### src/rtl/seg7_pkg.sv
// Shared 7-segment definitions: digit patterns (gfedcba, active-low),
// history depth and the encode/decode helpers used by the reader.
package seg7_pkg;

    localparam int DEPTH = 4;

    localparam logic [6:0] SEG_BLANK = 7'b1111111;
    localparam logic [6:0] SEG_0 = 7'b1000000;
    localparam logic [6:0] SEG_1 = 7'b1111001;
    localparam logic [6:0] SEG_2 = 7'b0100100;
    localparam logic [6:0] SEG_3 = 7'b0110000;
    localparam logic [6:0] SEG_4 = 7'b0011001;
    localparam logic [6:0] SEG_5 = 7'b0010010;
    localparam logic [6:0] SEG_6 = 7'b0000010;
    localparam logic [6:0] SEG_7 = 7'b1111000;
    localparam logic [6:0] SEG_8 = 7'b0000000;
    localparam logic [6:0] SEG_9 = 7'b0010000;
    localparam logic [6:0] SEG_A = 7'b0001000;
    localparam logic [6:0] SEG_B = 7'b0000011;
    localparam logic [6:0] SEG_C = 7'b1000110;
    localparam logic [6:0] SEG_D = 7'b0100001;
    localparam logic [6:0] SEG_E = 7'b0000110;
    localparam logic [6:0] SEG_F = 7'b0001110;

    // Nibble -> segment pattern.
    function automatic logic [6:0] seg7_encode(input logic [3:0] nibble);
        case (nibble)
            4'h0:    return SEG_0;
            4'h1:    return SEG_1;
            4'h2:    return SEG_2;
            4'h3:    return SEG_3;
            4'h4:    return SEG_4;
            4'h5:    return SEG_5;
            4'h6:    return SEG_6;
            4'h7:    return SEG_7;
            4'h8:    return SEG_8;
            4'h9:    return SEG_9;
            4'hA:    return SEG_A;
            4'hB:    return SEG_B;
            4'hC:    return SEG_C;
            4'hD:    return SEG_D;
            4'hE:    return SEG_E;
            default: return SEG_F;
        endcase
    endfunction

    // Segment pattern -> {valid, nibble}; anything off-table is invalid.
    function automatic logic [4:0] seg7_decode(input logic [6:0] pattern);
        case (pattern)
            SEG_0:   return {1'b1, 4'h0};
            SEG_1:   return {1'b1, 4'h1};
            SEG_2:   return {1'b1, 4'h2};
            SEG_3:   return {1'b1, 4'h3};
            SEG_4:   return {1'b1, 4'h4};
            SEG_5:   return {1'b1, 4'h5};
            SEG_6:   return {1'b1, 4'h6};
            SEG_7:   return {1'b1, 4'h7};
            SEG_8:   return {1'b1, 4'h8};
            SEG_9:   return {1'b1, 4'h9};
            SEG_A:   return {1'b1, 4'hA};
            SEG_B:   return {1'b1, 4'hB};
            SEG_C:   return {1'b1, 4'hC};
            SEG_D:   return {1'b1, 4'hD};
            SEG_E:   return {1'b1, 4'hE};
            SEG_F:   return {1'b1, 4'hF};
            default: return 5'b0_0000;
        endcase
    endfunction

endpackage

### src/rtl/seg7_reader_enc.sv
// One HEX digit driver: shows the stored nibble when its slot is occupied,
// blank otherwise.
import seg7_pkg::*;

module seg7_enc (
    input  logic [3:0] nibble,
    input  logic       enable,
    output logic [6:0] pattern
);

    assign pattern = enable ? seg7_encode(nibble) : SEG_BLANK;

endmodule

### src/rtl/seg7_reader.sv
// DE10-Lite lab top: decodes a segment pattern on SW[6:0] back to a nibble,
// captures it on each KEY[0] press into a 4-deep history shown on HEX3..HEX0.
import seg7_pkg::*;

module seg7_reader (
    input  logic [1:0] KEY,
    input  logic [9:0] SW,
    output logic [9:0] LEDR,
    output logic [6:0] HEX0,
    output logic [6:0] HEX1,
    output logic [6:0] HEX2,
    output logic [6:0] HEX3
);

    logic       clk;
    logic       rst_n;
    logic       clear;
    logic       capture;
    logic [4:0] dec;
    logic       dec_valid;
    logic [3:0] dec_nibble;
    logic       unused_sw7;

    // Slot 0 is the newest digit. Slots hold nibbles; an unoccupied slot
    // (index >= count) is rendered as blank by its encoder.
    logic [3:0] slot_reg [DEPTH];
    logic [2:0] count_reg;
    logic [3:0] last_reg;
    logic       err_reg;
    logic       ok_reg;

    logic [DEPTH-1:0] slot_en;
    logic [6:0]       hex_pat [DEPTH];

    assign clk        = KEY[0];
    assign rst_n      = KEY[1];
    assign clear      = SW[8];
    assign capture    = SW[9];
    assign unused_sw7 = SW[7];

    assign dec        = seg7_decode(SW[6:0]);
    assign dec_valid  = dec[4];
    assign dec_nibble = dec[3:0];

    // Capture/clear state machine; clear takes priority over capture.
    always_ff @(posedge clk or negedge rst_n) begin
        if (!rst_n) begin
            for (int i = 0; i < DEPTH; i++) slot_reg[i] <= 4'h0;
            count_reg <= 3'd0;
            last_reg  <= 4'h0;
            err_reg   <= 1'b0;
            ok_reg    <= 1'b0;
        end else if (clear) begin
            for (int i = 0; i < DEPTH; i++) slot_reg[i] <= 4'h0;
            count_reg <= 3'd0;
            last_reg  <= 4'h0;
            err_reg   <= 1'b0;
            ok_reg    <= 1'b0;
        end else if (capture) begin
            if (dec_valid) begin
                for (int i = DEPTH - 1; i > 0; i--) slot_reg[i] <= slot_reg[i-1];
                slot_reg[0] <= dec_nibble;
                last_reg    <= dec_nibble;
                ok_reg      <= 1'b1;
                if (count_reg != 3'(DEPTH)) count_reg <= count_reg + 3'd1;
            end else begin
                ok_reg  <= 1'b0;
                err_reg <= 1'b1;
            end
        end
    end

    // One re-encoder per HEX digit, driven only from registered state.
    genvar gi;
    generate
        for (gi = 0; gi < DEPTH; gi++) begin : g_hex
            assign slot_en[gi] = (count_reg > 3'(gi));
            seg7_enc u_enc (
                .nibble  (slot_reg[gi]),
                .enable  (slot_en[gi]),
                .pattern (hex_pat[gi])
            );
        end
    endgenerate

    assign HEX0 = hex_pat[0];
    assign HEX1 = hex_pat[1];
    assign HEX2 = hex_pat[2];
    assign HEX3 = hex_pat[3];

    assign LEDR = {ok_reg, err_reg, count_reg, 1'b0, last_reg};

endmodule
### config.mk
export PLATFORM = asap7
export DESIGN_NAME = seg7_reader
export DESIGN_NICKNAME = d
export VERILOG_FILES = /design/src/rtl/seg7_pkg.sv /design/src/rtl/seg7_reader_enc.sv /design/src/rtl/seg7_reader.sv
export SDC_FILE = /design/constraint.sdc
export NUM_CORES = 1
export LEC_CHECK = 0
export ABC_AREA = 1
export BUFFER_PORTS_ARGS = -buffer_cell BUFx4_ASAP7_75t_R
export CAP_MARGIN = 15
export CORE_ASPECT_RATIO = 1.1
export CORE_UTILIZATION = 60
export CORNER = WC
export CTS_CLUSTER_DIAMETER = 50
export DETAILED_ROUTE_END_ITERATION = 10
export PLACE_DENSITY = 0.86
export SETUP_SLACK_MARGIN = 20.0
export SLEW_MARGIN = 20
export SYNTH_ARGS = -nofsm -noshare
export SYNTH_HDL_FRONTEND = slang
export SYNTH_SLANG_ARGS = --single-unit
### constraint.sdc
# times in ps, capacitances in fF
create_clock -name KEY -period 777 [get_ports KEY]
set_clock_uncertainty 10 [all_clocks]
set_input_delay 116.55 -clock KEY [delete_from_list [all_inputs] [get_ports KEY]]
set_output_delay 116.55 -clock KEY [all_outputs]
set_load 2 [all_outputs]
### After elaboration in Yosys (flattened, before gate mapping)

Memory sizes are Yosys's and may differ from the RTL's.
Cells that the tools add are included.

* ROM bits: 448
* bits of input ports: 12
* output and inout bits: 38
* memories kept: 4
* logic and storage cells: 62
* flip-flop bits (word level): 25

* magnitude comparators: 4
* add/subtract/negate cells: 1
* eq/ne operators: 17
* reductions and logical operators: 7
* mux-type cells: 21

Memory list
* (name not given): words 16, bits a word 7, read ports 1, clocked after memory_dff 0, write ports 0, RTL line seg7_pkg.sv:27 `case (nibble)`
* (name not given): words 16, bits a word 7, read ports 1, clocked after memory_dff 0, write ports 0, RTL line seg7_pkg.sv:27
* (name not given): words 16, bits a word 7, read ports 1, clocked after memory_dff 0, write ports 0, RTL line seg7_pkg.sv:27
* (name not given): words 16, bits a word 7, read ports 1, clocked after memory_dff 0, write ports 0, RTL line seg7_pkg.sv:27

Operators by type and width (count)
* case mux 5 bit (16 select lines): 1
* two-way mux 16 bit: 3
* == test 7 bit, second input constant: 4
* two-way mux 7 bit: 4
* == test 7 x 5 -> 1 bit, second input constant: 3
* == test 7 x 6 -> 1 bit, second input constant: 3
* == test 7 x 2 -> 1 bit, second input constant: 2
* == test 7 x 4 -> 1 bit, second input constant: 2
* two-way mux 3 bit: 4
* two-way mux 4 bit: 3
* == test 7 x 3 -> 1 bit, second input constant: 1
* logical NOT 7 bit: 1
* greater-than comparator 3 x 1 -> 1 bit, second input constant: 2
* greater-than comparator 3 x 2 -> 1 bit, second input constant: 2
* two-way mux 1 bit: 6
* nonzero test 2 bit: 3
* AND reduction 2 bit: 2
* adder 3 x 1 -> 3 bit, second input constant: 1
* inequality test 3 bit, second input constant: 1
* AND reduction 3 bit: 1
* inequality test 2 bit, second input constant: 1

### Depth between registers and ports, before layout

Gate-level depths: netlist (run 1).

* word-level depth: 5
* mapped depth: 12
* mapped depth without buffers: 10

### Modules after synthesis

From an unflattened synthesis (run 1), not the netlist that was laid out.

* cells, all modules: 402
* area total of the unflattened synthesis: 44.615 um^2

Modules (own cells, without submodules)
* seg7_reader: sequential area each 7.961 um^2, cells each 224, times used 1, area each 25.967 um^2
* seg7_enc (g_hex[2].u_enc ...): sequential area each 0.000 um^2, cells each 46, times used 2, area each 4.709 um^2
* seg7_enc (g_hex[0].u_enc): sequential area each 0.000 um^2, cells each 44, times used 1, area each 4.899 um^2
* seg7_enc (g_hex[1].u_enc): sequential area each 0.000 um^2, cells each 42, times used 1, area each 4.330 um^2

### Worst setup path after synthesis (run 1)

OpenSTA, ideal clock, no wires.

* path type: input to register
* start point: input SW[5]
* end point: register slot_reg[9] in the netlist's numbering
* setup slack: 274.1 ps
* path buffers: 2
* required time: 725.1 ps
* library setup time: 41.9 ps
* stages on the path: 12
* arrival: 450.9 ps
* cell sequence: BUFx6f > NOR2x2 > NAND2x2 > INVx4 > NAND2x2 > NAND2x2 > NOR2x2 > NAND2x1 > OAI21x1 > NAND2x2 > BUFx12f > OAI22x1

* cells in the longest elaborated chain, start to end: 4
* elaborated cells on any way between the ends: 19
* those cells by class: eq/ne: 15; mux: 1; reduce/logical: 3

Ends and longest elaborated chain
* start: declaration: RTL line seg7_reader.sv:7 `input logic [9:0] SW,`
* == test 7 x 4 -> 1 bit (tied with other cells): RTL line seg7_pkg.sv:49 `case (pattern)`
* case mux 5 bit (16 select lines) (*): RTL line seg7_pkg.sv:49
* nonzero test 2 bit (no source line) (*)
* AND reduction 2 bit (no source line) (*)
* end: declaration: RTL line seg7_reader.sv:26 `logic [3:0] slot_reg [DEPTH];`

Every way passes the cells marked *; elsewhere a longest branch is shown, timed or not.
A chain may end at the register's enable or synchronous reset.

### Worst setup path in the final report (run 1)

* start point: register slot_reg[10] in the netlist's numbering
* end point: output HEX1[3]

* cells in the longest elaborated chain, start to end: 2

Ends and longest elaborated chain
* memory read (16 x 7 bit)
* two-way mux 7 bit: RTL line seg7_reader_enc.sv:11 `assign pattern = enable ? seg7_encode(nibble) : SEG_BLANK;`
* end: declaration: RTL line seg7_reader.sv:10 `output logic [6:0] HEX1,`

No other way between the ends.

==> results.ini, run 1 <==
[run_status]
status=finished, violations left
violations=hold timing

[place]
dp_hpwl_um=515.4
port_buffers=46
place.gp.congestion=0.5516
placed_area_um2=41.04

[routing]
wl_per_cell_um=1.460
drt-m2-wl_um=198
postRouteAntennaNets=0
drtIter0Drc=42
routed_wl_um=619
drc=0
num_vias=2724
m3_length_um=337
first_pass_iters=2
route.m4.wl_um=49
vias_per_cell=6.425

[die]
die_height_um=10.08
initial_utilization_pct=62.32
die_x_um=9.341
io_pins=50
die_area_um2=94.11
num_rows=29
core_area_um2=57.08

[cts]
hold_buffers=0
worstSkewPairLatency_ps=70
cts_setup_buffers=0
cts_resized=0
cts_tree=done
path_clk_slew_ps=57

[setup_path]
r2r-start=count_reg[2]
cp_cell_sequence=INVx1, NAND2x1, OA21x2, OA21x2, OR3x1, BUFx4
cp-end-kind=output port
cp_data_required_time_ps=650
critical-path-top-delay-family=flip-flops
arrival_ps=498
startpoint=slot_reg[10]
slowest_stage=DFFASRHQNx1
crit_path_max_incr_delay_ps=153
critPathBufInv=2
start_kind=register
critPathMaxFanout=9
crit_top_cell=OA21x2
worstSetupPathType=register to output port

[sta]
setup_viol=0
hold_ws_ps=-61.76
tightest_slew_ps=157.4
max_freq_mhz=1601
tns_ps=0
grt_setup_unrepaired=false
fin_crit_ps=624.7
maxSlewHeadroom_pct=50.83
slew_violations=0
hold_viol=21
fin_crit_sh_pct=80.40

[grt]
grt_pass1_vias=2605
grt_start_max_net_pins=18
globalRouteOverflowTotal=0
grt_pass1_wl_um=1043
grt.total_usage_pct=8.489

[run]
drv_cap=0

[logic_synthesis]
syn_inst=312
synth_area_leaders=DFFASRHQNx1 22%, NOR2x1 9.8%, OAI22x1 8.2%
ys_seq_elements=21
ys.warnings.count=1
netlist.area_leader.share_pct=22.38
ys_types=31
synth_top_area_cell=DFFASRHQNx1
netlist_area_um2=35.58
avgSynthCellArea_um2=0.1140
ys_seq_area_share_pct=22.38

[finish]
nFillCells=326
largest_register_ffs=16
utilization_pct=73.18
nNetsFinal=378
num_antenna_cells=0
final_area_um2=41.77
areaGrowthSynthToFinish_pct=17.42
drive_gt1_share_pct=31.42

[power]
power.density_mw_per_mm2=2119
total_power_mw=0.08853
power_leakage_nw=515.9
vdd_drop_max_mv=0.6127

[worst_hold_path]
hold_path.class=clock port to async pin

[final cells by class]
cell class / count / area, µm² / area share, %
Clock buffer: 7 / 0.6415 / 1.536
Clock inverter: 1 / 0.08748 / 0.2094
Inverter: 47 / 2.216 / 5.305
Multi-Input combinational cell: 222 / 23.52 / 56.30
Sequential cell: 21 / 7.961 / 19.06
Tap cell: 58 / 1.691 / 4.049
Tie cell: 22 / 0.9623 / 2.304
Timing Repair Buffer: 46 / 4.695 / 11.24
[cells in the final DEF, fill, tap and decap left out]
cell type     n
DFFASRHQNx1  21
NAND3x1       6
AOI22x1       1
AOI21x1       6
OAI21x1      17
XOR2x2        1
AO21x1       27
OA21x2       18
NAND2x2      10
INVx4         2
AND2x2       10
BUFx2         6
TIEHIx1      21
BUFx4        46
INVx1        39
OAI22x1      20
AND4x1        2
OA211x2       8
TIELOx1       1
AO221x1       3
AO32x1        1
NOR2x1       40
OR2x2         1
AOI211x1      1
OR3x1        11
AND3x1       10
INVx2         6
INVx3         1
BUFx10        1
NAND2x1      24
NOR2x2        5
[metal layers]
metal  track usage (%)  vias to the layer above  share of wire [%]
M7                   0                        -                  0
M6                   0                        0                  0
M5               5.106                        0                5.5
M4               2.512                       38                7.9
M3               18.49                      134                 54
M2               15.32                     1430                 32
M1                   -                     1122                  -
[final timing paths]
path                                end  cells after the start  slack [ps]
max                             HEX1[3]                      6         152
max in group asynchronous  count_reg[2]                      2         788
max reg2reg                count_reg[2]                      4         370
min in group KEY                 ok_reg                      1          72
min reg2reg                      ok_reg                      1          72
min                              ok_reg                      2         -62
[synth_stat cells]
cell          n
OR3x1        11
INVx1        39
NAND2x2      10
TIELOx1       1
NAND3x1       6
DFFASRHQNx1  21
INVx4         1
AO21x1       27
XOR2x2        1
AO221x1       3
AOI21x1       6
BUFx12f       1
AOI211x1      1
NAND2x1      24
OA21x2       18
BUFx2        17
AO32x1        1
BUFx6f        2
AND2x2       10
OAI22x1      20
TIEHIx1       1
NOR2x1       40
AND3x1       10
NOR2x2        5
OR2x2         1
INVx2         6
INVx3         1
AOI22x1       1
OAI21x1      17
OA211x2       8
AND4x1        2
[report_power, final]
part,total (mW),switching [mW],internal (mW)
clock network,0.0297,0.0186,0.0111
registers,0.0168,0.00127,0.0155
logic,0.0420,0.0203,0.0212
total,0.0885,0.0402,0.0478
[worst reg2reg max path, delay by kind of cell (launching register included)]
kind	cells	stage delay, ps
and+or+nand+nor	2	133
AOI/OAI and AO/OA	1	19
buffers and inverters	1	89
DFF	1	135
[per-stage QoR]
stage	std cells	setup slack (ps)
after CTS	424	155.1
after floorplan	332	274.1
final	424	152.3
after global routing	424	137.3
after detailed placement	416	232.6
after global placement	416	236.7
[logic make-up after synthesis]
group / synth area share, %
buf+inv: 11.27
flops: 22.38
xor+xnor: 0.4508
simple gates: 33.03
compound gates: 32.62
other cells: 0.2459
Note: power is estimated with default switching activity, not from simulation.
==> run 2, diff against run 1 <==
CORE_UTILIZATION = 57   (was 60)
PLACE_DENSITY = 0.82   (was 0.86)
clock period = 650 ps   (was 777 ps; I/O delays follow)
==> run 2 against run 1 <==
  * The flow still finishes with violations (hold timing)
  * Critical endpoint is now HEX0[3]
  * Largest power group unchanged
  * Core utilization fell by 4.3 points
  * Register-to-register slack lost 120 ps
  * Via count grew 0.59%
  * Die area rose by 4.2%
==> results.ini, run 2 (synthesis gave the netlist of run 1 again) <==
[finish]
final_area_um2=41.90
final_cell_mix=46 x BUFx4, 40 x NOR2x1, 39 x INVx1, 27 x AO21x1, 24 x NAND2x1
num_antenna_cells=0
final_cells=427
utilization_pct=68.92
layout_commonest_cell=BUFx4
areaGrowthSynthToFinish_pct=17.79
drive_gt1_share_pct=31.61
nNetsFinal=379
largest_register_ffs=16

[routing]
drtIter0Drc=45
routed_wl_um=628
first_pass_iters=3
wl_per_cell_um=1.471
drc=0
vias_per_cell=6.417
num_vias=2740
postRouteAntennaNets=0

[grt]
grt.total_usage_pct=8.444
grt_pass1_wl_um=1098
globalRouteOverflowTotal=0
grt_pass1_vias=2722
grt_start_max_net_pins=18

[die]
core_area_um2=60.80
initial_utilization_pct=58.51
io_pins=50
num_rows=30
die_height_um=10.29
die_x_um=9.532
die_area_um2=98.04

[power]
netSwitchingFraction_pct=45.24
clkPwrFrac_pct=33.3
power_leakage_nw=517.5
power.density_mw_per_mm2=2512
combPwrFrac_pct=47.5
vdd_drop_max_mv=1.116
p_sw_mw=0.04762
total_power_mw=0.1053
internal-power_mw=0.05712
seq_power_share_pct=19.1

[setup_path]
reg2reg_setup_slack_ps=250
start_kind=register
worstSetupPathType=register to output port
cp_data_required_time_ps=543
cp-end-kind=output port
critPathMaxFanout=8
arrival_ps=495

[place]
dp.cells=419
place.gp.congestion=0.5429
port_buffers=46
dp_slack_ps=122.4
dp_hpwl_um=516.4
placed_area_um2=41.17

[sta]
fin_crit_sh_pct=92.74
fin_crit_ps=602.8
maxSlewHeadroom_pct=51.95
hold_ws_ps=-61.65
setup_viol=0
max_freq_mhz=1659
tightest_slew_ps=153.8
tns_ps=0
grt_setup_unrepaired=false
slew_violations=0
fin_ws_ps=47.17
hold_viol=21

[worst_hold_path]
hold_path.class=clock port to async pin

[cts]
cts_tree=done
cts_setup_buffers=0
hold_buffers=0
worstSkewPairLatency_ps=70
cts_resized=0
path_clk_slew_ps=57

[run_status]
status=finished, violations left
violations=hold timing

[run]
drv_cap=0

==> run 2: worst max-delay path: stages (launching register included) <==
cell and delay [ps]:
DFFASRHQNx1 149, INVx1 69, OA21x2 51, INVx1 19, OA211x2 50, OR3x1 43
BUFx4 43
==> run 2: area by class of cell <==
type / count / area, µm²
fillers: 355 / 18.90
inverters: 47 / 2.216
well taps: 60 / 1.750
clock inverters: 1 / 0.08748
repair buffers: 47 / 4.768
clock buffers: 7 / 0.6415
flip-flops and latches: 21 / 7.961
multi-input cells: 222 / 23.52
tie cells: 22 / 0.9623
==> run 2: per-layer routing <==
| layer | wire length [µm] | part of all wire (%) | global-route usage [%] | vias up |
|---|---|---|---|---|
| M3 | 350 | 56 | 18.01 | 130 |
| M7 | 0 | 0 | 0 | - |
| M1 | - | - | - | 1124 |
| M6 | 0 | 0 | 0 | 0 |
| M5 | 23 | 3.7 | 3.680 | 0 |
| M4 | 60 | 9.6 | 3.954 | 40 |
| M2 | 195 | 31 | 15.36 | 1446 |
==> run 2: path summary, 6_finish.rpt <==
| kind | startpoint | endpoint | cells after the start |
|---|---|---|---|
| worst max-delay path | slot_reg[12] | HEX0[3] | 6 |
| worst min-delay path | KEY[1] | slot_reg[13] | 2 |
| worst max register to register | count_reg[2] | count_reg[2] | 4 |
| worst min register to register | ok_reg | ok_reg | 1 |
| max in group asynchronous | KEY[1] | count_reg[2] | 2 |
| min in group KEY | SW[8] | count_reg[2] | 3 |
==> run 2: power groups by stage <==
| stage | Clock [mW] | Sequential [mW] | Combinational [mW] |
|---|---|---|---|
| 2_1_floorplan | 0 | 0.0199 | 0.0312 |
| 5_1_grt | 0.0381 | 0.0203 | 0.0523 |
| 3_3_place_gp | 0 | 0.0208 | 0.0502 |
| 4_1_cts | 0.0355 | 0.0202 | 0.0506 |
| 3_5_place_dp | 0 | 0.0208 | 0.0506 |
| 6_report | 0.0351 | 0.0202 | 0.0500 |
==> run 3, diff against run 2 <==
CORE_ASPECT_RATIO = 1.25   (was 1.1)
==> run 3 against run 2 <==
  * The flow still finishes with violations (hold timing)
  * Sequential power barely moved
  * Largest power group unchanged
  * Critical endpoint unchanged
  * Flip-flop and latch count unchanged
  * Total power decreased by 0.38%
==> results.ini, run 3 (synthesis gave the netlist of run 1 again) <==
[sta]
setup_viol=0
grt_setup_unrepaired=false
maxSlewHeadroom_pct=50.10
hold_viol=21
fin_crit_ps=601.0
max_freq_mhz=1664
slew_violations=0
hold_ws_ps=-61.67
tightest_slew_ps=159.7
fin_crit_sh_pct=92.46
tns_ps=0

[cts]
cts_resized=0
path_clk_slew_ps=55
cts_setup_buffers=0
worstSkewPairLatency_ps=68
hold_buffers=0
cts_tree=done

[place]
port_buffers=46
dp_hpwl_um=524.9
place.gp.congestion=0.5812
placed_area_um2=41.29

[setup_path]
arrival_ps=494
slowest_stage=DFFASRHQNx1
start_kind=register
cp_cell_sequence=INVx1, OA21x2, INVx1, OA211x2, OR3x1, BUFx4
critPathMaxFanout=8
crit_path_max_incr_delay_ps=149
cp_data_required_time_ps=543
cp-end-kind=output port
worstSetupPathType=register to output port
crit_top_cell=INVx1

[routing]
postRouteAntennaNets=0
vias_per_cell=6.323
drc=0
wl_per_cell_um=1.457
first_pass_iters=4
routed_wl_um=628
num_vias=2725
drtIter0Drc=34

[grt]
grt-busiest-layer=M3
use_m4_pct=2.894
grt_pass1_vias=2638
gr-usage-m2_pct=14.76
globalRouteOverflowTotal=0
globalRoutem3Util_pct=18.16
grt_pass1_wl_um=1081
grt.total_usage_pct=8.249
grt_start_max_net_pins=18

[finish]
largest_register_ffs=16
final_cell_mix=46 x BUFx4, 40 x NOR2x1, 39 x INVx1, 27 x AO21x1, 24 x NAND2x1
nFillCells=356
final_area_um2=42.02
num_antenna_cells=0
areaGrowthSynthToFinish_pct=18.12
layout_commonest_cell=BUFx4
nNetsFinal=379
drive_gt1_share_pct=31.61

[run]
drv_cap=0

[die]
die_x_um=9.066
die_height_um=10.83
num_rows=32
core_area_um2=60.65
die_area_um2=98.21
io_pins=50
initial_utilization_pct=58.65

[power]
power.density_mw_per_mm2=2495
power_leakage_nw=517.5
vdd_drop_max_mv=1.112

[worst_hold_path]
hold_path.class=clock port to async pin

[run_status]
violations=hold timing
status=finished, violations left

[run 3: cell counts in the layout (fill, tap and decap cells not counted)]
No cell type changed its count.
[run 3: worst max-delay path, delay by kind of cell, from the launching register on]
| kind | cells | cell delay, ps |
|---|---|---|
| buffers and inverters | 3 | 131 |
| AO/OA/AOI/OAI | 2 | 102 |
| flip-flops | 1 | 149 |
| AND/OR/NAND/NOR | 1 | 43 |
[run 3: worst paths after layout]
check | start | to | slack (ps) | depth (start not counted)
worst max-delay path | slot_reg[12] | HEX0[3] | 49 | 6
worst min-delay path | KEY[1] | slot_reg[2] | -62 | 2
worst max register to register | count_reg[2] | count_reg[2] | 247 | 4
worst min register to register | ok_reg | ok_reg | 73 | 1
max in group asynchronous | KEY[1] | slot_reg[15] | 659 | 2
min in group KEY | SW[8] | count_reg[2] | 61 | 3
[run 3: final cells by class]
class                           count  area, µm²  share of cell area (%)
Clock buffer                        7     0.6415                   1.527
Clock inverter                      1    0.08748                  0.2082
Inverter                           47      2.216                   5.274
Multi-Input combinational cell    222      23.52                   55.97
Sequential cell                    21      7.961                   18.95
Tap cell                           64      1.866                   4.441
Tie cell                           22     0.9623                   2.290
Timing Repair Buffer               47      4.768                   11.35
[run 3: routing by layer]
layer,vias to the layer above,wire [µm]
M2,1454,197
M7,-,0
M4,32,46
M6,0,0
M5,0,24
M3,115,360
M1,1124,-
[run 3: power by group]
group / switching (mW) / internal [mW] / leakage, nW
registers: 0.00153 / 0.0185 / 39.4
clock network: 0.0214 / 0.0133 / 11.3
logic: 0.0243 / 0.0253 / 467
[run 3: through the flow]
stage	util [%]	std cells	power [mW]	setup WS (ps)
finish	69.28	431	0.1048	48.99
global route	69.28	431	0.1102	28.77
CTS	69.28	431	0.1059	49.92
detailed placement	68.08	423	0.07143	123.5
global placement	68.08	423	0.07111	127.9
floorplan	-	332	0.05116	166.2
